[src/rtl/gps_srq_scheduler.sv]
// gps_srq_scheduler: latches demodulator epoch requests, picks one channel
// round-robin among unmasked pending requests, runs its serial I/Q readout
// (one load strobe, then IQ_BITS shift strobes) into a parallel word, and
// presents that word to the CPU via a valid/ack handshake.
module gps_srq_scheduler #(
   parameter int NCHAN   = 12,
   parameter int CHAN_W  = 4,
   parameter int IQ_BITS = 48,
   parameter int OVF_W   = 8
) (
   input  logic               clk,
   input  logic               rst,
   input  logic [NCHAN-1:0]   chan_srq,
   input  logic [NCHAN-1:0]   chan_mask,
   input  logic               sin,
   output logic [CHAN_W-1:0]  chan_sel,
   output logic               chan_load,
   output logic               chan_shift,
   output logic               out_valid,
   output logic [CHAN_W-1:0]  out_chan,
   output logic [IQ_BITS-1:0] iq_data,
   input  logic               out_ack,
   output logic [NCHAN-1:0]   pending,
   output logic [OVF_W-1:0]   ovf_cnt,
   input  logic               ovf_clr
);

   localparam int CNT_W  = $clog2(IQ_BITS);
   localparam int LOST_W = $clog2(NCHAN + 1);

   localparam logic [1:0] S_IDLE  = 2'd0;
   localparam logic [1:0] S_LOAD  = 2'd1;
   localparam logic [1:0] S_SHIFT = 2'd2;
   localparam logic [1:0] S_READY = 2'd3;

   logic [1:0]        state;
   logic [CHAN_W-1:0] rr;
   logic [CHAN_W-1:0] winner;
   logic              found;
   logic              grant;
   logic [NCHAN-1:0]  eligible;
   logic [NCHAN-1:0]  pend_next;
   logic [LOST_W-1:0] lost;
   logic [CNT_W-1:0]  bit_cnt;

   // Saturating add of this cycle's lost requests to the overrun counter.
   function automatic logic [OVF_W-1:0] sat_add(input logic [OVF_W-1:0] a,
                                                input logic [LOST_W-1:0] b);
      logic [OVF_W:0] s;
      s = {1'b0, a} + (OVF_W + 1)'(b);
      if (s[OVF_W]) return '1;
      return s[OVF_W-1:0];
   endfunction

   assign eligible   = pending & chan_mask;
   assign grant      = (state == S_IDLE) && found;
   assign chan_load  = (state == S_LOAD);
   assign chan_shift = (state == S_SHIFT);
   assign out_valid  = (state == S_READY);

   // Round-robin search starting just after the last granted channel, wrapping at NCHAN-1.
   always_comb begin
      int idx;
      logic [CHAN_W-1:0] idx_v;
      found  = 1'b0;
      winner = '0;
      idx    = 0;
      idx_v  = '0;
      for (int off = 1; off <= NCHAN; off++) begin
         idx = int'(rr) + off;
         if (idx >= NCHAN) idx = idx - NCHAN;
         idx_v = CHAN_W'(idx);
         if (!found && eligible[idx_v]) begin
            found  = 1'b1;
            winner = idx_v;
         end
      end
   end

   // Next pending bits; a new request beats the grant clear, a repeat request is an overrun.
   always_comb begin
      logic clr;
      pend_next = '0;
      lost      = '0;
      clr       = 1'b0;
      for (int i = 0; i < NCHAN; i++) begin
         clr          = grant && (winner == CHAN_W'(i));
         pend_next[i] = chan_srq[i] | (pending[i] & ~clr);
         if (chan_srq[i] && pending[i] && !clr) lost = lost + LOST_W'(1);
      end
   end

   // Request latches and overrun counter; clear wins over increment.
   always_ff @(posedge clk) begin
      if (rst) begin
         pending <= '0;
         ovf_cnt <= '0;
      end else begin
         pending <= pend_next;
         if (ovf_clr)
            ovf_cnt <= '0;
         else if (lost != '0)
            ovf_cnt <= sat_add(ovf_cnt, lost);
      end
   end

   // Service sequencer: grant, load strobe, serial capture (first bit ends in MSB), handshake.
   always_ff @(posedge clk) begin
      if (rst) begin
         state    <= S_IDLE;
         rr       <= CHAN_W'(NCHAN - 1);
         chan_sel <= '0;
         out_chan <= '0;
         iq_data  <= '0;
         bit_cnt  <= '0;
      end else begin
         case (state)
            S_IDLE: begin
               if (found) begin
                  chan_sel <= winner;
                  rr       <= winner;
                  state    <= S_LOAD;
               end
            end
            S_LOAD: begin
               bit_cnt <= '0;
               state   <= S_SHIFT;
            end
            S_SHIFT: begin
               iq_data <= {iq_data[IQ_BITS-2:0], sin};
               bit_cnt <= bit_cnt + CNT_W'(1);
               if (bit_cnt == CNT_W'(IQ_BITS - 1)) begin
                  out_chan <= chan_sel;
                  state    <= S_READY;
               end
            end
            default: begin
               if (out_ack) state <= S_IDLE;
            end
         endcase
      end
   end

endmodule

[config.mk]
export PLATFORM = ihp-sg13g2
export DESIGN_NAME = gps_srq_scheduler
export DESIGN_NICKNAME = d
export VERILOG_FILES = /design/src/rtl/gps_srq_scheduler.sv
export SDC_FILE = /design/constraint.sdc
export NUM_CORES = 1
export LEC_CHECK = 0
export BUFFER_PORTS_ARGS = -buffer_cell sg13g2_buf_2
export CAP_MARGIN = 20
export CORE_MARGIN = 20
export CORE_UTILIZATION = 62
export DETAILED_ROUTE_END_ITERATION = 10
export GPL_TIMING_DRIVEN = 0
export HOLD_SLACK_MARGIN = 0.1
export PLACE_DENSITY = 0.85
export SKIP_CTS_REPAIR_TIMING = 1
export SLEW_MARGIN = 20
export SYNTH_ARGS = -nofsm -noshare
export SYNTH_HDL_FRONTEND = slang
export SYNTH_SLANG_ARGS = --single-unit
[constraint.sdc]
create_clock -name clk -period 9.5 [get_ports clk]
set_input_delay 0.475 -clock clk [delete_from_list [all_inputs] [get_ports clk]]
set_output_delay 0.475 -clock clk [all_outputs]
set_load 0.02 [all_outputs]
[ihp-sg13g2_excerpts/config.mk]
# Excerpt of ihp-sg13g2/config.mk
# The design's config.mk overrides what is set with ?=.
export DONT_USE_CELLS += \
sg13g2_lgcp_1 \
sg13g2_sighold \
sg13g2_slgcp_1 \
sg13g2_dfrbp_2
export IO_PLACER_V ?= Metal2
export IO_PLACER_H ?= Metal3
export CORE_MARGIN ?= 17.5
export PLACE_DENSITY ?= 0.65
export MIN_ROUTING_LAYER    ?= Metal2
export MAX_ROUTING_LAYER    ?= Metal5
[ihp-sg13g2_excerpts/tech.lef]
# Excerpt of ihp-sg13g2/lef/sg13g2_tech.lef
LAYER Metal2
  TYPE ROUTING ;
  DIRECTION VERTICAL ;
  PITCH 0.48 ;
  WIDTH 0.20 ;
END Metal2
LAYER Metal3
  TYPE ROUTING ;
  DIRECTION HORIZONTAL ;
  PITCH 0.42 ;
  WIDTH 0.20 ;
END Metal3
LAYER Metal4
  TYPE ROUTING ;
  DIRECTION VERTICAL ;
  PITCH 0.48 ;
  WIDTH 0.20 ;
END Metal4
LAYER Metal5
  TYPE ROUTING ;
  DIRECTION HORIZONTAL ;
  PITCH 0.42 ;
  WIDTH 0.20 ;
END Metal5
# Excerpt of ihp-sg13g2/lef/sg13g2_stdcell.lef
SITE CoreSite
  CLASS CORE ;
  SIZE 0.48 BY 3.78 ;
END CoreSite
[ihp-sg13g2_excerpts/setRC.tcl]
# Excerpt of ihp-sg13g2/setRC.tcl
# Resistance in kohm and capacitance in pF, per um of wire. Final timing uses extracted values instead.
set_layer_rc -layer Metal2 -resistance 2.53519E-03 -capacitance 1.69121E-04
set_layer_rc -layer Metal3 -resistance 1.54329E-03 -capacitance 1.82832E-04
set_layer_rc -layer Metal4 -resistance 6.31424E-04 -capacitance 1.66454E-04
set_layer_rc -layer Metal5 -resistance 6.84051E-04 -capacitance 8.57431E-05
set_wire_rc -signal -resistance 2.07259E-03 -capacitance 1.73072E-04
set_wire_rc -clock -resistance 2.48603E-03 -capacitance 1.44812E-04
[ihp-sg13g2_excerpts/cells.lib]
/* Excerpt of the cell library that the flow read, with its values unchanged. It holds, for a
   selection of cell families, the type with the most total area after synthesis of run 1. Some
   cells of the worst setup path after layout of run 1 are included. Delay tables are given for some
   arcs of that path. Of an arc's conditions, only those that set its delay on the path are kept.
   Everything else is left out. */
/* ihp-sg13g2/lib/sg13g2_stdcell_typ_1p20V_25C.lib */
library (sg13g2_stdcell_typ_1p20V_25C) {
  delay_model : table_lookup;
  capacitive_load_unit (1,pf);
  leakage_power_unit : "1pW";
  time_unit : "1ns";
  voltage_unit : "1V";
  nom_temperature : 25;
  nom_voltage : 1.2;
  operating_conditions (sg13g2_stdcell_typ_1p20V_25C) {
    process : 1;
    temperature : 25;
    voltage : 1.2;
  }
  lu_table_template (TIMING_DELAY_7x7ds1) {
    variable_1 : input_net_transition;
    variable_2 : total_output_net_capacitance;
  }
  cell (sg13g2_a21oi_1) {
    area : 9.072;
    cell_leakage_power : 114.477;
    pin (Y) {
      direction : "output";
      function : "!((A1*A2)+B1)";
      max_capacitance : 0.3;
    }
    pin (A1) {
      direction : "input";
      capacitance : 0.00301392;
    }
    pin (A2) {
      direction : "input";
      capacitance : 0.00304949;
    }
    pin (B1) {
      direction : "input";
      capacitance : 0.00287829;
    }
  }
  cell (sg13g2_a221oi_1) {
    area : 14.5152;
    pin (Y) {
      direction : "output";
      function : "!((A1*A2)+(B1*B2)+C1)";
      max_capacitance : 0.3;
      timing () {
        related_pin : "B1";
        timing_sense : negative_unate;
        timing_type : combinational;
        when : "(A1 * !A2 * B2 * !C1)";
        cell_rise (TIMING_DELAY_7x7ds1) {
          index_1 ("0.0186, 0.0966, 0.174, 0.3294, 0.6408, 1.263, 2.5074");
          index_2 ("0.001, 0.0234, 0.039, 0.0648, 0.108, 0.18, 0.3");
          values ( \
            "0.0954356, 0.296232, 0.433787, 0.660945, 1.04095, 1.67418, 2.72955", \
            "0.122105, 0.32595, 0.464102, 0.691878, 1.0722, 1.70558, 2.76193", \
            "0.141586, 0.351917, 0.490416, 0.718543, 1.0994, 1.73289, 2.78956", \
            "0.169938, 0.40228, 0.54362, 0.772564, 1.15366, 1.78748, 2.84372", \
            "0.207464, 0.48954, 0.64349, 0.881386, 1.26593, 1.90095, 2.95675", \
            "0.254606, 0.618826, 0.801697, 1.06937, 1.4767, 2.12261, 3.17955", \
            "0.323366, 0.80188, 1.03714, 1.36095, 1.83484, 2.5348, 3.6255" \
          );
        }
      }
    }
    pin (A1) {
      direction : "input";
      capacitance : 0.00296655;
    }
    pin (A2) {
      direction : "input";
      capacitance : 0.00300247;
    }
    pin (B1) {
      direction : "input";
      capacitance : 0.00292453;
    }
    pin (B2) {
      direction : "input";
      capacitance : 0.00302059;
    }
    pin (C1) {
      direction : "input";
      capacitance : 0.0028559;
    }
  }
  cell (sg13g2_buf_4) {
    area : 14.5152;
    pin (X) {
      direction : "output";
      function : "A";
      max_capacitance : 1.2;
      timing () {
        related_pin : "A";
        timing_sense : positive_unate;
        timing_type : combinational;
        cell_rise (TIMING_DELAY_7x7ds1) {
          index_1 ("0.0186, 0.0966, 0.174, 0.3294, 0.6408, 1.263, 2.5074");
          index_2 ("0.001, 0.0936, 0.156, 0.2592, 0.432, 0.72, 1.2");
          values ( \
            "0.0708627, 0.146472, 0.190494, 0.262318, 0.382614, 0.582578, 0.915767", \
            "0.112562, 0.189354, 0.233147, 0.305124, 0.425221, 0.625319, 0.958699", \
            "0.142069, 0.221334, 0.264958, 0.336668, 0.456993, 0.657009, 0.989728", \
            "0.186016, 0.270647, 0.313167, 0.384914, 0.504516, 0.704125, 1.03711", \
            "0.250398, 0.343617, 0.387176, 0.458528, 0.576566, 0.774763, 1.10751", \
            "0.343592, 0.452729, 0.497676, 0.567669, 0.685707, 0.882699, 1.21466", \
            "0.476174, 0.609273, 0.659483, 0.731131, 0.84833, 1.04444, 1.3752" \
          );
        }
      }
    }
    pin (A) {
      direction : "input";
      capacitance : 0.00370215;
    }
  }
  cell (sg13g2_dfrbpq_1) {
    area : 48.9888;
    cell_leakage_power : 510.516;
    pin (Q) {
      direction : "output";
      function : "IQ";
      max_capacitance : 0.3;
    }
    pin (CLK) {
      direction : "input";
      capacitance : 0.00276968;
    }
    pin (D) {
      direction : "input";
      capacitance : 0.00141962;
    }
    pin (RESET_B) {
      direction : "input";
      capacitance : 0.00508666;
    }
    ff (IQ,IQN) {
      clear : "RESET_B'";
      clocked_on : "CLK";
      next_state : "D";
    }
  }
  cell (sg13g2_mux4_1) {
    area : 38.1024;
    cell_leakage_power : 464.975;
    pin (X) {
      direction : "output";
      function : "(A0*(!S0*!S1))+(A1*(S0*!S1))+(A2*(!S0*S1))+(A3*(S0*S1))";
      max_capacitance : 0.3;
    }
    pin (A0) {
      direction : "input";
      capacitance : 0.0027824;
    }
    pin (A1) {
      direction : "input";
      capacitance : 0.00275974;
    }
    pin (A2) {
      direction : "input";
      capacitance : 0.00278105;
    }
    pin (A3) {
      direction : "input";
      capacitance : 0.00284281;
    }
    pin (S0) {
      direction : "input";
      capacitance : 0.00824878;
    }
    pin (S1) {
      direction : "input";
      capacitance : 0.00501805;
    }
  }
  cell (sg13g2_nand2_1) {
    area : 7.2576;
    cell_leakage_power : 81.2456;
    pin (Y) {
      direction : "output";
      function : "!(A*B)";
      max_capacitance : 0.3;
    }
    pin (A) {
      direction : "input";
      capacitance : 0.00288593;
    }
    pin (B) {
      direction : "input";
      capacitance : 0.00297812;
    }
  }
  cell (sg13g2_nand4_1) {
    area : 10.8864;
    pin (Y) {
      direction : "output";
      function : "!(A*B*C*D)";
      max_capacitance : 0.3;
      timing () {
        related_pin : "C";
        timing_sense : negative_unate;
        timing_type : combinational;
        cell_fall (TIMING_DELAY_7x7ds1) {
          index_1 ("0.0186, 0.0966, 0.174, 0.3294, 0.6408, 1.263, 2.5074");
          index_2 ("0.001, 0.0234, 0.039, 0.0648, 0.108, 0.18, 0.3");
          values ( \
            "0.0791897, 0.257114, 0.379621, 0.581898, 0.920276, 1.48483, 2.42468", \
            "0.10484, 0.287102, 0.410026, 0.612881, 0.951772, 1.51633, 2.45636", \
            "0.122763, 0.31317, 0.436788, 0.639716, 0.978718, 1.5433, 2.48382", \
            "0.149237, 0.359991, 0.487556, 0.692292, 1.03187, 1.59691, 2.53813", \
            "0.184844, 0.43981, 0.57861, 0.793643, 1.13878, 1.70466, 2.64554", \
            "0.231357, 0.56474, 0.728882, 0.968928, 1.3381, 1.91894, 2.86522", \
            "0.305536, 0.750595, 0.96008, 1.24848, 1.67121, 2.30329, 3.28792" \
          );
        }
      }
    }
    pin (A) {
      direction : "input";
      capacitance : 0.00287103;
    }
    pin (B) {
      direction : "input";
      capacitance : 0.00301034;
    }
    pin (C) {
      direction : "input";
      capacitance : 0.00302907;
    }
    pin (D) {
      direction : "input";
      capacitance : 0.00299934;
    }
  }
  cell (sg13g2_nor3_1) {
    area : 9.072;
    cell_leakage_power : 95.0841;
    pin (Y) {
      direction : "output";
      function : "!(A+B+C)";
      max_capacitance : 0.3;
    }
    pin (A) {
      direction : "input";
      capacitance : 0.00301098;
    }
    pin (B) {
      direction : "input";
      capacitance : 0.00302226;
    }
    pin (C) {
      direction : "input";
      capacitance : 0.00289876;
    }
  }
}
======== Yosys cells after proc, flatten, opt, wreduce, memory -nomap -nowiden ========
Cells that the tools add are included.
cells by class
  add/sub/neg operators ................... 37
  bitwise logic cells ..................... 37
  mux-type cells .......................... 83
  equality and inequality tests ........... 17
  reductions and logical operators ........ 80
  order comparisons ....................... 24
operator list
  operator             number
  $mux 4               35
  $ge 5x4->1 const B   12
  $lt 4x5->1 const B   12
  $bmux 1 s4           12
  $logic_and 1x1->1    48
  $sub 4x4->4 const B  12
  $add 4x1->4 const B  11
  $mux 1               29
  $add 4x4->5 const B  5
  $logic_not 1->1      23
  $add 4x3->5 const B  4
  $eq 4x3->1 const B   4
  $eq 4x4->1 const B   4
  $mux 8               2
  $and 1x1->1          12
  $and 12x12->12       1
  $not 1->1            12
  $or 1x1->1           12
  $pmux 6 s2           1
  $add 4x2->5 const B  2
  $add 8x4->9          1
  $eq 4x2->1 const B   2
  $reduce_bool 4->1    2
  $add 6x1->6 const B  1
  15 further kinds     19
storage, ports and cells
  flip-flop bits (word level) ............. 88
  logic and storage cells ................. 286
  output and inout bits ................... 79
  bits of input ports ..................... 29

======== Longest topological paths before layout ========
Gate-level depths: netlist of run 1.
  depth after elaboration ................. 72
  mapped depth ............................ 32

======== Least setup slack after synthesis of run 1 ========
OpenSTA, ideal clock, no wires.
  path kind ............................... input -> register
  start point ............................. input port chan_mask[11]
  end point ............................... register ovf_cnt[7]
  library setup time ...................... 0.125 ns
  setup slack ............................. 5.205 ns
  buffers on the path ..................... 6
  arrival ................................. 4.170 ns
  stages .................................. 28
  cell sequence ........................... and2_1 -> buf_1 -> mux4_1 -> a22oi_1 -> buf_1 -> nand3_1 -> nor4_2 -> buf_4 -> nand4_1 -> buf_4 -> and3_1 -> a221oi_1 -> nand4_1 -> nand2_2 -> xnor2_1 -> xor2_1 -> buf_8 -> mux2_1 -> or4_1 -> nor3_2 -> xnor2_1 -> a221oi_1 -> a21oi_2 -> nor4_1 -> or4_1 -> buf_8 -> nand4_1 -> a21oi_1
between the ends
  word-level cells in the longest chain between the ends .. 70
ends and longest elaborated chain
  what                          RTL line  RTL
  from (decl)                   14        input logic [NCHAN-1:0] chan_mask,
  $and 12x12->12 (*)            55        assign eligible = pending & chan_mask;
  $bmux 1 s4                    73        if (!found && eligible[idx_v]) begin
  $mux 1 (not written as such)  73
  $mux 1                        73
  $logic_not 1->1               73
  $logic_and 1x1->1             73
  $mux 1                        73
  $logic_not 1->1               73
  (+54 left out)                n/a
  $add 4x1->4                   89        if (chan_srq[i] && pending[i] && !clr) lost = lost + LOST_W'(1);
  $mux 4 (*)                    89
  $add 8x4->9                   50        s = {1'b0, a} + (OVF_W + 1)'(b);
  $mux 1                        51        if (s[OVF_W]) return '1;
  $mux 1                        102       else if (lost != '0)
  $mux 1                        100       if (ovf_clr)
  $mux 1                        95        if (rst) begin
  $mux 8                        52        return s[OVF_W-1:0];
  to (signal assigned)          103       ovf_cnt <= sat_add(ovf_cnt, lost);
  to (decl)                     24        output logic [OVF_W-1:0] ovf_cnt,
Every way passes the cells marked *; elsewhere a longest branch is shown, timed or not. The select of a mux whose other input is x is not followed.
A chain may end at the register's enable or synchronous reset.

======== Final worst setup path of run 1 ========
  start point ............................. register rr[1]
  end point ............................... register ovf_cnt[6]
between the ends
  word-level cells in the longest chain between the ends .. 72
ends and longest elaborated chain
  what                                              RTL line  RTL
  from (decl)                                       37        logic [CHAN_W-1:0] rr;
  from (signal assigned)                            111       rr <= CHAN_W'(NCHAN - 1);
  from (signal assigned)                            121       rr <= winner;
  $add 4x1->5                                       70        idx = int'(rr) + off;
  $sub 4x4->4 / $ge 5x4->1 (equally long branches)  71        if (idx >= NCHAN) idx = idx - NCHAN;
  $mux 4                                            71
  $bmux 1 s4                                        73
  $mux 1 (not written as such)                      73
  $mux 1                                            73
  $logic_not 1->1                                   73
  $logic_and 1x1->1                                 73
  (+56 left out)                                    n/a
  $add 4x1->4                                       89
  $mux 4 (*)                                        89
  $add 8x4->9                                       50
  $mux 1                                            51
  $mux 1                                            102
  $mux 1                                            100
  $mux 1                                            95
  $mux 8                                            52
Marks and branches as above.

======== The excerpt's cells in the synthesized netlist of run 1 ========
instances and area
  cell type                      number  area (sq um)
  dfrbpq_1                       87      4262.0
  nand2_1                        176     1277.3
  a21oi_1                        116     1052.4
  mux4_1                         18      685.8
  nor3_1                         60      544.3
  a221oi_1                       23      333.8
  nand4_1                        24      261.3
  buf_4                          11      159.7
  types not in the excerpt (33)  544     5482.1
  total                          1059    14058.8

======== Slew, load and delay along the final worst setup path of run 1 ========
With extracted wires. A load is pins plus wire; the timer also models wire resistance, so a delay can differ from the table's value at that load.
launch
  path kind ............................... register -> register
  clock arrival at the launching flip-flop .. 0.3034 ns
arcs
  cell type       timing arc  edges         input wire delay (ns)  slew at the input (ns)  fanout  load capacitance (pF)  cell delay (ns)  output arrival (ns)
  dfrbpq_1        CLK to Q    rise to rise  0.0000                 0.0288                  1       0.0095                 0.1860           0.4894
  buf_8           A to X      rise to rise  0.0001                 0.0483                  3       0.0203                 0.0778           0.5673
  buf_1           A to X      rise to rise  0.0001                 0.0246                  8       0.0497                 0.1906           0.7580
  buf_8           A to X      rise to rise  0.0010                 0.2072                  3       0.0182                 0.1329           0.8919
  buf_1           A to X      rise to rise  0.0001                 0.0314                  8       0.0641                 0.2335           1.1255
  nor2b_1         A to Y      rise to fall  0.0005                 0.2649                  4       0.0209                 0.1703           1.2963
  a221oi_1        B2 to Y     fall to rise  0.0001                 0.1336                  4       0.0260                 0.3727           1.6691
  a221oi_1        A1 to Y     rise to fall  0.0005                 0.3771                  1       0.0051                 0.1833           1.8529
  buf_4           A to X      fall to fall  0.0001                 0.1405                  2       0.0128                 0.1223           1.9752
  buf_1           A to X      fall to fall  0.0003                 0.0292                  8       0.0381                 0.1451           2.1207
  nor4_2          A to Y      fall to rise  0.0007                 0.1231                  1       0.0066                 0.1763           2.2977
  buf_4           A to X      rise to rise  0.0001                 0.1264                  3       0.0129                 0.1339           2.4316
  (+12 left out)  n/a         n/a           n/a                    n/a                     n/a     n/a                    n/a              n/a
  buf_1           A to X      fall to fall  0.0001                 0.0505                  8       0.0465                 0.1729           4.5042
  o21ai_1         B1 to Y     fall to rise  0.0004                 0.1486                  1       0.0085                 0.0960           4.6006
  nand4_1         C to Y      rise to fall  0.0001                 0.1188                  4       0.0258                 0.3130           4.9137
  or2_1           A to X      fall to fall  0.0008                 0.3056                  1       0.0028                 0.1734           5.0880
  buf_1           A to X      fall to fall  0.0000                 0.0367                  5       0.0225                 0.1133           5.2013
  a221oi_1        B1 to Y     fall to rise  0.0003                 0.0776                  1       0.0098                 0.1958           5.3974
  a21oi_2         A2 to Y     rise to fall  0.0002                 0.1887                  3       0.0130                 0.1214           5.5190
  nor4_1          B to Y      fall to rise  0.0001                 0.0731                  1       0.0044                 0.1685           5.6876
  or4_1           A to X      rise to rise  0.0000                 0.1434                  1       0.0117                 0.1621           5.8497
  buf_8           A to X      rise to rise  0.0002                 0.0604                  8       0.0409                 0.0916           5.9416
  nand2b_2        B to Y      rise to fall  0.0008                 0.0342                  1       0.0042                 0.0392           5.9815
  a221oi_1        A2 to Y     fall to rise  0.0000                 0.0297                  1       0.0041                 0.1504           6.1319
at the end point
  arrival ................................. 6.1320 ns
  required time ........................... 9.6508 ns
  setup slack ............................. 3.5188 ns

==> results of run 1 <==
## kinds of logic (layout without fill, tap and decap cells)
logic type | Yosys count | in the layout
buf+inv | 131 | 323
xor+xnor | 23 | 23
other cells | 1 | 87
flops | 87 | 87
compound gates | 240 | 240
mux | 34 | 34
simple gates | 543 | 543
## registers in the layout (all words and copies together) (netlist names)
name / count
bit_cnt: 6
chan_sel: 4
iq_data: 48
out_chan: 4
ovf_cnt: 8
pending: 12
rr: 3
state: 2
## synth_stat cells, types with 8 or more instances
library cell,count,area share [%]
or2_1,14,0.90
buf_2,21,1.4
nand3_1,42,2.7
a221oi_1,23,2.4
a22oi_1,27,2.1
and2_1,44,2.8
mux4_1,18,4.9
inv_1,23,0.89
nand4_1,24,1.9
and4_1,12,1.2
buf_1,64,3.3
mux2_1,15,1.9
nor2_1,65,3.4
buf_4,11,1.1
or4_1,10,1.0
o21ai_1,57,3.7
nor2b_1,13,0.84
buf_8,8,1.3
nor4_1,15,1.2
a21o_1,15,1.4
xnor2_1,20,2.1
nand3b_1,15,1.4
dfrbpq_1,87,30
nand2_1,176,9.1
and3_1,10,0.90
nand2b_1,26,1.7
nor3_1,60,3.9
a21oi_1,116,7.5
## cell type report
cell class | count | area share (%)
repair buffers | 166 | 8.28
clock buffers | 17 | 4.44
inverters | 26 | 0.892
flip-flops and latches | 87 | 25.2
multi-input cells | 840 | 50.9
clock inverters | 9 | 0.290
plain buffers | 105 | 6.21
tie cells | 87 | 3.74
## power breakdown
part	switching, mW	internal [mW]
logic	0.606	0.420
clock network	0.118	0.255
registers	0.0175	0.531
total	0.742	1.21
## per-layer routing
layer,share of wire [%],vias to the layer above
Metal5,0.026,-
Metal1,-,4283
Metal4,7.5,2
Metal3,42,454
Metal2,50,3957
## final timing paths
path,startpoint,end,slack [ns]
hold / removal,iq_data[47],iq_data[47],0.30
hold reg to reg,iq_data[47],iq_data[47],0.30
setup reg to reg,rr[1],ovf_cnt[6],3.52
setup / recovery,rr[1],ovf_cnt[6],3.52
## critical path, delay by kind of cell (launching register included)
kind | cells | cell delay [ns]
flip-flops | 1 | 0.19
AO/OA/AOI/OAI | 7 | 1.35
buffers and inverters | 15 | 2.04
AND/OR/NAND/NOR | 11 | 1.92
XOR/XNOR | 2 | 0.29
==> results.py, run 1 <==
metrics = {
    "route": {
        "dr_wl_metal4_um": 2610,
        "drt_iter0_markers": 664,
        "drc": 0,
        "wirelength_um": 34800,
        "wl_metal2_um": 17600,
        "routedWlPerCell_um": 26.0,
        "firstDrtPassIters": 5,
        "dr_wl_metal3_um": 14600,
        "final_antenna_net_count": 0,
        "via_count": 8696,
        "viasPerCell": 6.50,
    },
    "finish": {
        "seq_area_um2": 4260,
        "fill_cells": 1048,
        "final_cell_mix": "nand2_1 (176), buf_2 (127), buf_1 (124)",
        "fin_util_pct": 76.2,
        "diodes": 0,
        "layout_commonest_cell": "nand2_1",
        "stdcell_count": 1337,
        "synthToLayoutAreaGrowth_pct": 20.1,
        "fin_area_um2": 16900,
        "drive_gt1_share_pct": 13.5,
        "finalNetCount": 1359,
        "multi_input_area_um2": 8590,
    },
    "sta": {
        "slew_headroom_pct": 82.1,
        "worst_pin_slew_ns": 0.448,
        "layout_setup_ws_ns": 3.52,
        "skew_ns": 0.0176,
        "report.final.slew_viol_count": 0,
        "finalSetupViolCount": 0,
        "finalSetupTns_ns": 0,
        "min_period_ns": 5.98,
        "hold_slack_ns": 0.301,
        "drv_fanout": 1,
        "timing.fmax_mhz": 167,
        "finalCritPeriodShare_pct": 63.0,
        "rsz0062_at_grt": "false",
        "finalHoldViolations": 0,
    },
    "floorplan": {
        "io_pins": 108,
        "dieWidth_um": 191,
        "initial_core_util_pct": 63.5,
        "row_count": 39,
        "tapCellCount": 0,
        "die_h_um": 191,
        "core_area_um2": 22100,
        "dieArea_um2": 36300,
    },
    "global_route": {
        "grt_overflow": 0,
        "track_usage_pct": 12.8,
        "use_metal4_pct": 0.581,
        "antenna_found_initial": 0,
        "grt_pass1_wl_um": 54300,
        "grt_pass1_vias": 8313,
        "grt_util_metal2_pct": 33.5,
        "busiest_layer": "Metal2",
        "grt_max_degree": 17,
        "metal3_usage_pct": 18.8,
    },
    "clocking": {
        "cts_tree": "done",
        "cts_buffers": 17,
        "htree_levels": 4,
        "clock_latency_ns": 0.31,
        "cts_buffer_depth": 2,
        "path_clk_slew_ns": 0.03,
        "cts_root_buf": "buf_8",
        "cts_sinks": 87,
    },
    "synthesis": {
        "syn_inst": 1059,
        "synth_area_um2": 14100,
        "synth_comb_area_leader": "simple AND/OR/NAND/NOR gates",
        "synthFlopType": "dfrbpq_1",
        "yosysUniqueCellTypes": 41,
        "synthXorXnorAreaFrac_pct": 2.37,
        "synthMuxAreaShare_pct": 6.96,
        "syn_area_per_cell_um2": 13.3,
        "ys_ff_latch": 87,
        "synth-compound-area-share_pct": 17.2,
        "synth-simple-area-share_pct": 34.6,
        "yosysWarningCount": 1,
        "ys_seq_area_share_pct": 30.3,
    },
    "status": {
        "failed_checks": "fanout limit",
        "outcome": "finished with violations",
    },
    "min_path": {
        "hold_class": "reg -> reg",
        "worstHoldPathCells": 2,
    },
    "setup_path": {
        "cp.required_ns": 9.65,
        "cpMostUsedCell": "buf_1",
        "slowest_stage": "a221oi_1",
        "critical_path_arrival_ns": 6.13,
        "crit_path_start_kind": "flop",
        "critical-path-max-stage-delay_ns": 0.37,
        "crit_fanout": 8,
        "endpoint_kind": "flop",
        "r2r_cells": 35,
        "worstSetupPathType": "reg -> reg",
    },
    "place": {
        "placed_cell_area_um2": 16100,
        "pre_cts_slack_ns": 3.69,
        "dp_hpwl_um": 28100,
        "placed_cells": 1311,
        "gp_congestion": 0.542,
        "portBuffers": 106,
    },
    "power": {
        "power.leakage_nw": 423,
        "finalPower_mw": 1.95,
        "ir_drop_mv": 2.42,
        "power_density_nw_per_um2": 115,
    },
    "job": {
        "drv_cap": 0,
    },
}
(Power assumes the default switching activity.)
==> inputs of run 2 (changes only) <==
--- a/config.mk
+++ b/config.mk
@@ -8,11 +8,11 @@
 export BUFFER_PORTS_ARGS = -buffer_cell sg13g2_buf_2
 export CAP_MARGIN = 20
 export CORE_MARGIN = 20
-export CORE_UTILIZATION = 62
+export CORE_UTILIZATION = 55
 export DETAILED_ROUTE_END_ITERATION = 10
 export GPL_TIMING_DRIVEN = 0
 export HOLD_SLACK_MARGIN = 0.1
-export PLACE_DENSITY = 0.85
+export PLACE_DENSITY = 0.8
 export SKIP_CTS_REPAIR_TIMING = 1
 export SLEW_MARGIN = 20
 export SYNTH_ARGS = -nofsm -noshare
==> constraint.sdc (replaced) <==
create_clock -name clk -period 4.85 [get_ports clk]
set_input_delay 0.2425 -clock clk [delete_from_list [all_inputs] [get_ports clk]]
set_output_delay 0.2425 -clock clk [all_outputs]
set_load 0.02 [all_outputs]
==> run 2 against run 1 <==
  * The run still ends with fanout limit unresolved
  * Clock power is 96% higher
  * Routed wire length is 5.1% higher
  * Via count is 4.3% higher
  * Register-to-register slack worse by 3.4 ns
  * Global-route usage is 1.3 points lower
  * Sequential share of layout area is 1.3 points lower
  * Critical path type unchanged
  * Critical endpoint is now ovf_cnt[7]
  * Largest power group unchanged
==> results.py, run 2 (synthesized netlist as in run 1, its figures left out) <==
metrics = {
    "power": {
        "p_seq_share_pct": 26.1,
        "power.leakage_nw": 540,
        "power_density_nw_per_um2": 231,
        "cell_internal_pwr_mw": 2.58,
        "finalPower_mw": 4.13,
        "comb_power_share_pct": 56.2,
        "pwr-share-clk_pct": 17.7,
        "p_switching_mw": 1.54,
        "ir_drop_mv": 6.01,
        "p_sw_share_pct": 37.4,
    },
    "setup_path": {
        "reg2reg_from": "rr[0]",
        "critical_path_arrival_ns": 4.89,
        "r2r_cells": 33,
        "worstSetupPathType": "reg -> reg",
        "critical-path-max-stage-delay_ns": 0.23,
        "cp.required_ns": 5.02,
        "cpMostUsedCell": "buf_4",
        "slowest_stage": "mux4_1",
        "endpoint_kind": "flop",
        "crit_fanout": 8,
        "crit_path_start_kind": "flop",
        "crit_start": "rr[0]",
    },
    "clocking": {
        "path_clk_slew_ns": 0.03,
        "clock_latency_ns": 0.29,
        "cts_root_buf": "buf_8",
        "cts_buffer_depth": 2,
        "htree_levels": 4,
        "cts_buffers": 17,
        "cts_sinks": 87,
        "cts_tree": "done",
    },
    "sta": {
        "worst_pin_slew_ns": 0.300,
        "min_period_ns": 4.73,
        "layout_setup_ws_ns": 0.123,
        "slew_headroom_pct": 88.0,
        "finalHoldViolations": 0,
        "finalCritPeriodShare_pct": 97.5,
        "drv_fanout": 1,
        "finalSetupViolCount": 0,
        "skew_ns": 0.00452,
        "report.final.slew_viol_count": 0,
        "finalSetupTns_ns": 0,
        "timing.fmax_mhz": 212,
    },
    "job": {
        "drv_cap": 0,
    },
    "min_path": {
        "hold_class": "in -> reg",
        "holdCritStartpoint": "chan_srq[7]",
        "worstHoldPathCells": 3,
    },
    "route": {
        "firstDrtPassIters": 5,
        "final_antenna_net_count": 0,
        "drt_iter0_markers": 820,
        "dr_wl_metal3_um": 15000,
        "via_count": 9068,
        "wirelength_um": 36500,
        "drc": 0,
        "routedWlPerCell_um": 25.9,
        "viasPerCell": 6.43,
        "dr_wl_metal4_um": 3410,
        "wl_metal2_um": 18000,
    },
    "finish": {
        "diodes": 0,
        "reg_top3": "iq_data (48), pending (12), ovf_cnt (8)",
        "finalNetCount": 1432,
        "fin_area_um2": 17800,
        "fill_cells": 1189,
        "largest_reg_flops": 48,
        "stdcell_count": 1410,
        "regMostFlops": "iq_data",
        "drive_gt1_share_pct": 18.4,
        "final_cell_mix": "nand2_1 (168), buf_1 (150), buf_2 (149)",
        "layout_commonest_cell": "nand2_1",
        "synthToLayoutAreaGrowth_pct": 26.8,
    },
    "global_route": {
        "antenna_found_initial": 0,
        "track_usage_pct": 11.5,
        "grt_pass1_vias": 8234,
        "grt_max_degree": 17,
        "grt_overflow": 0,
        "grt_pass1_wl_um": 53600,
    },
    "floorplan": {
        "row_count": 41,
        "dieWidth_um": 200,
        "dieArea_um2": 40000,
        "core_area_um2": 24700,
        "initial_core_util_pct": 56.9,
        "die_h_um": 200,
        "io_pins": 108,
        "tapCellCount": 0,
    },
    "place": {
        "pre_cts_slack_ns": -0.944,
        "portBuffers": 106,
        "placed_cell_area_um2": 16100,
        "dp_hpwl_um": 28300,
        "placed_cells": 1311,
        "gp_congestion": 0.553,
    },
    "status": {
        "outcome": "finished with violations",
        "failed_checks": "fanout limit",
    },
}
-- run 2: worst max-delay path: cells and delay by family, from the launching register on --
kind	cells	cell delay [ns]
simple gates	11	1.43
buf+inv	12	1.36
compound gates	5	0.77
mux	3	0.51
xor+xnor	2	0.33
flops	1	0.21
-- run 2: worst paths after layout --
path | end | slack [ns]
max | ovf_cnt[7] | 0.12
min | pending[7] | 0.11
max reg2reg | ovf_cnt[7] | 0.12
min reg2reg | iq_data[20] | 0.30
-- run 2: cell type report --
class,count,area (um2),share of cell area (%)
plain buffers,103,1040,5.85
clock buffers,17,749,4.20
repair buffers,241,2200,12.3
tie cells,87,631,3.54
inverters,26,151,0.845
multi-input cells,840,8740,49.0
clock inverters,9,49.0,0.275
flip-flops and latches,87,4270,23.9
-- run 2: per-layer routing --
metal   vias to the layer above  global-route usage, %  part of all wire (%)
Metal1                     4434                      -                     -
Metal2                     4074                   29.7                    49
Metal3                      546                   17.4                    41
Metal4                       14                  0.302                   9.3
Metal5                        -                      0                  0.31
-- run 2: power by group through the flow --
| stage | sequential (mW) | combinational (mW) | clock [mW] |
|---|---|---|---|
| after CTS | 1.08 | 1.95 | 0.738 |
| after floorplan | 1.09 | 1.45 | 0 |
| final | 1.08 | 2.32 | 0.730 |
| after global routing | 1.08 | 2.48 | 0.766 |
| after global placement | 1.08 | 1.85 | 0 |
| after detailed placement | 1.08 | 1.94 | 0 |
-- run 2: metrics by stage --
| stage | hold slack (ns) | utilization [%] |
|---|---|---|
| after detailed placement | 0.295 | 65.1 |
| after floorplan | 0.284 | - |
| after global routing | 0.106 | 72.2 |
| after CTS | 0.0740 | 68.3 |
| final | 0.113 | 72.2 |
| after global placement | 0.288 | 63.3 |
==> inputs of run 3 (changes only) <==
--- a/config.mk
+++ b/config.mk
@@ -10,7 +10,6 @@
 export CORE_MARGIN = 20
 export CORE_UTILIZATION = 55
 export DETAILED_ROUTE_END_ITERATION = 10
-export GPL_TIMING_DRIVEN = 0
 export HOLD_SLACK_MARGIN = 0.1
 export PLACE_DENSITY = 0.8
 export SKIP_CTS_REPAIR_TIMING = 1
==> run 3 against run 2 <==
  * The flow still finishes with violations (fanout limit)
  * Power shrank 8.7%
  * Global-route usage is 0.66 points lower
  * Worst hold slack improved by 0.0059 ns
  * Setup slack improved by 0.082 ns
  * Critical path type unchanged
  * Die area did not move
  * Final cell count shrank 5.9%
  * First-iteration DRC count down 6.3%
  * Utilization is 4.6 points lower
  * Final area fell by 6.4%
  * Routed wire length down 8.3%
==> results.py, run 3 (synthesized netlist as in run 1, its figures left out) <==
metrics = {
    "finish": {
        "reg_top3": "iq_data (48), pending (12), ovf_cnt (8)",
        "finalNetCount": 1349,
        "layout_commonest_cell": "nand2_1",
        "largest_reg_flops": 48,
        "final_cell_mix": "nand2_1 (174), buf_1 (128), buf_2 (125)",
        "drive_gt1_share_pct": 13.3,
        "diodes": 0,
        "regMostFlops": "iq_data",
        "synthToLayoutAreaGrowth_pct": 18.7,
        "stdcell_count": 1327,
        "fill_cells": 1288,
    },
    "floorplan": {
        "io_pins": 108,
        "row_count": 41,
        "die_h_um": 200,
        "initial_core_util_pct": 56.9,
        "dieArea_um2": 40000,
        "tapCellCount": 0,
        "core_area_um2": 24700,
        "dieWidth_um": 200,
    },
    "global_route": {
        "metal3_usage_pct": 16.8,
        "grt_util_metal2_pct": 27.5,
        "grt_pass1_wl_um": 51500,
        "use_metal4_pct": 0.369,
        "track_usage_pct": 10.9,
        "grt_pass1_vias": 8229,
        "busiest_layer": "Metal2",
        "grt_max_degree": 17,
        "antenna_found_initial": 0,
        "grt_overflow": 0,
    },
    "clocking": {
        "path_clk_slew_ns": 0.03,
        "cts_buffers": 17,
        "cts_root_buf": "buf_8",
        "cts_sinks": 87,
        "cts_buffer_depth": 2,
        "htree_levels": 4,
        "cts_tree": "done",
        "clock_latency_ns": 0.29,
    },
    "setup_path": {
        "r2r_cells": 28,
        "crit_fanout": 8,
        "crit_start": "rr[1]",
        "cpMostUsedCell": "buf_1",
        "cp.required_ns": 5.01,
        "slowest_stage": "mux4_1",
        "worstSetupPathType": "reg -> reg",
        "critical-path-max-stage-delay_ns": 0.30,
        "reg2reg_from": "rr[1]",
        "critical_path_arrival_ns": 4.81,
        "crit_end": "ovf_cnt[4]",
        "crit_path_start_kind": "flop",
        "r2r-end": "ovf_cnt[4]",
        "ff2ff_setup_slack_ns": 0.20,
        "endpoint_kind": "flop",
    },
    "power": {
        "power.leakage_nw": 584,
        "ir_drop_mv": 3.77,
        "finalPower_mw": 3.77,
        "power_density_nw_per_um2": 226,
    },
    "sta": {
        "drv_fanout": 1,
        "timing.fmax_mhz": 215,
        "slew_headroom_pct": 84.5,
        "rsz0062_at_grt": "true",
        "worst_pin_slew_ns": 0.390,
        "finalHoldViolations": 0,
        "finalCritPeriodShare_pct": 95.8,
        "min_period_ns": 4.65,
        "skew_ns": 0.00531,
        "report.final.slew_viol_count": 0,
        "finalSetupViolCount": 0,
    },
    "route": {
        "firstDrtPassIters": 4,
        "wirelength_um": 33500,
        "via_count": 8637,
        "drt_iter0_markers": 768,
        "viasPerCell": 6.51,
        "final_antenna_net_count": 0,
        "drc": 0,
        "routedWlPerCell_um": 25.3,
    },
    "place": {
        "placed_cells": 1264,
        "portBuffers": 107,
        "dp_hpwl_um": 26300,
        "gp_congestion": 0.620,
    },
    "job": {
        "drv_cap": 0,
    },
    "status": {
        "failed_checks": "fanout limit",
        "outcome": "finished with violations",
    },
    "min_path": {
        "worstHoldPathCells": 3,
        "hold_class": "in -> reg",
    },
}
-- run 3: cell count changes in the layout (fill, tap and decap cells not counted), sizes merged --
cell	change
buf	-84
dlygate4sd3	+1
-- run 3: worst min path at each step --
stage | startpoint | to | slack, ns
floorplan | bit_cnt[5] | bit_cnt[5] | 0.28
global placement | iq_data[47] | iq_data[47] | 0.29
detailed placement | iq_data[19] | iq_data[20] | 0.30
CTS | out_ack | state[1] | 0.08
global route | chan_srq[2] | pending[2] | 0.11
finish | chan_srq[7] | pending[7] | 0.12
-- run 3: layout make-up --
type	count	area, um2	area share [%]
clock buffers	17	749	4.49
clock inverters	9	49.0	0.294
inverters	26	151	0.903
multi-input cells	840	8640	51.8
flip-flops and latches	87	4260	25.5
tie cells	87	631	3.78
repair buffers	261	2200	13.2
-- run 3: through the flow --
step	worst slack (ns)	cell area [um2]	hold WS [ns]	utilization [%]	setup TNS, ns
finish	0.204	16700	0.119	67.6	0
global route	-0.0906	16700	0.108	67.6	-0.519
CTS	-0.0109	16300	0.0789	66.0	-0.0109
detailed placement	0.0259	15500	0.299	62.8	0
global placement	0.127	15500	0.288	62.8	0
floorplan	0.723	14700	0.284	-	0
-- run 3: critical path, delay by kind of cell, from the launching register on --
family                    cells  cell delay (ns)
AOI/OAI and AO/OA             3             0.44
and+or+nand+nor              12             1.79
muxes                         2             0.55
xor gates and xnor gates      3             0.43
DFF                           1             0.24
buffers and inverters         8             1.07
-- run 3: report_power, final --
part | internal [mW] | switching, mW
sequential | 1.04 | 0.0440
clock | 0.499 | 0.231
combinational | 0.788 | 1.17
-- run 3: routing by layer --
metal,vias to the layer above,wire (um)
Metal1,4273,-
Metal2,3955,16700
Metal3,403,14500
Metal4,6,2310
Metal5,-,41
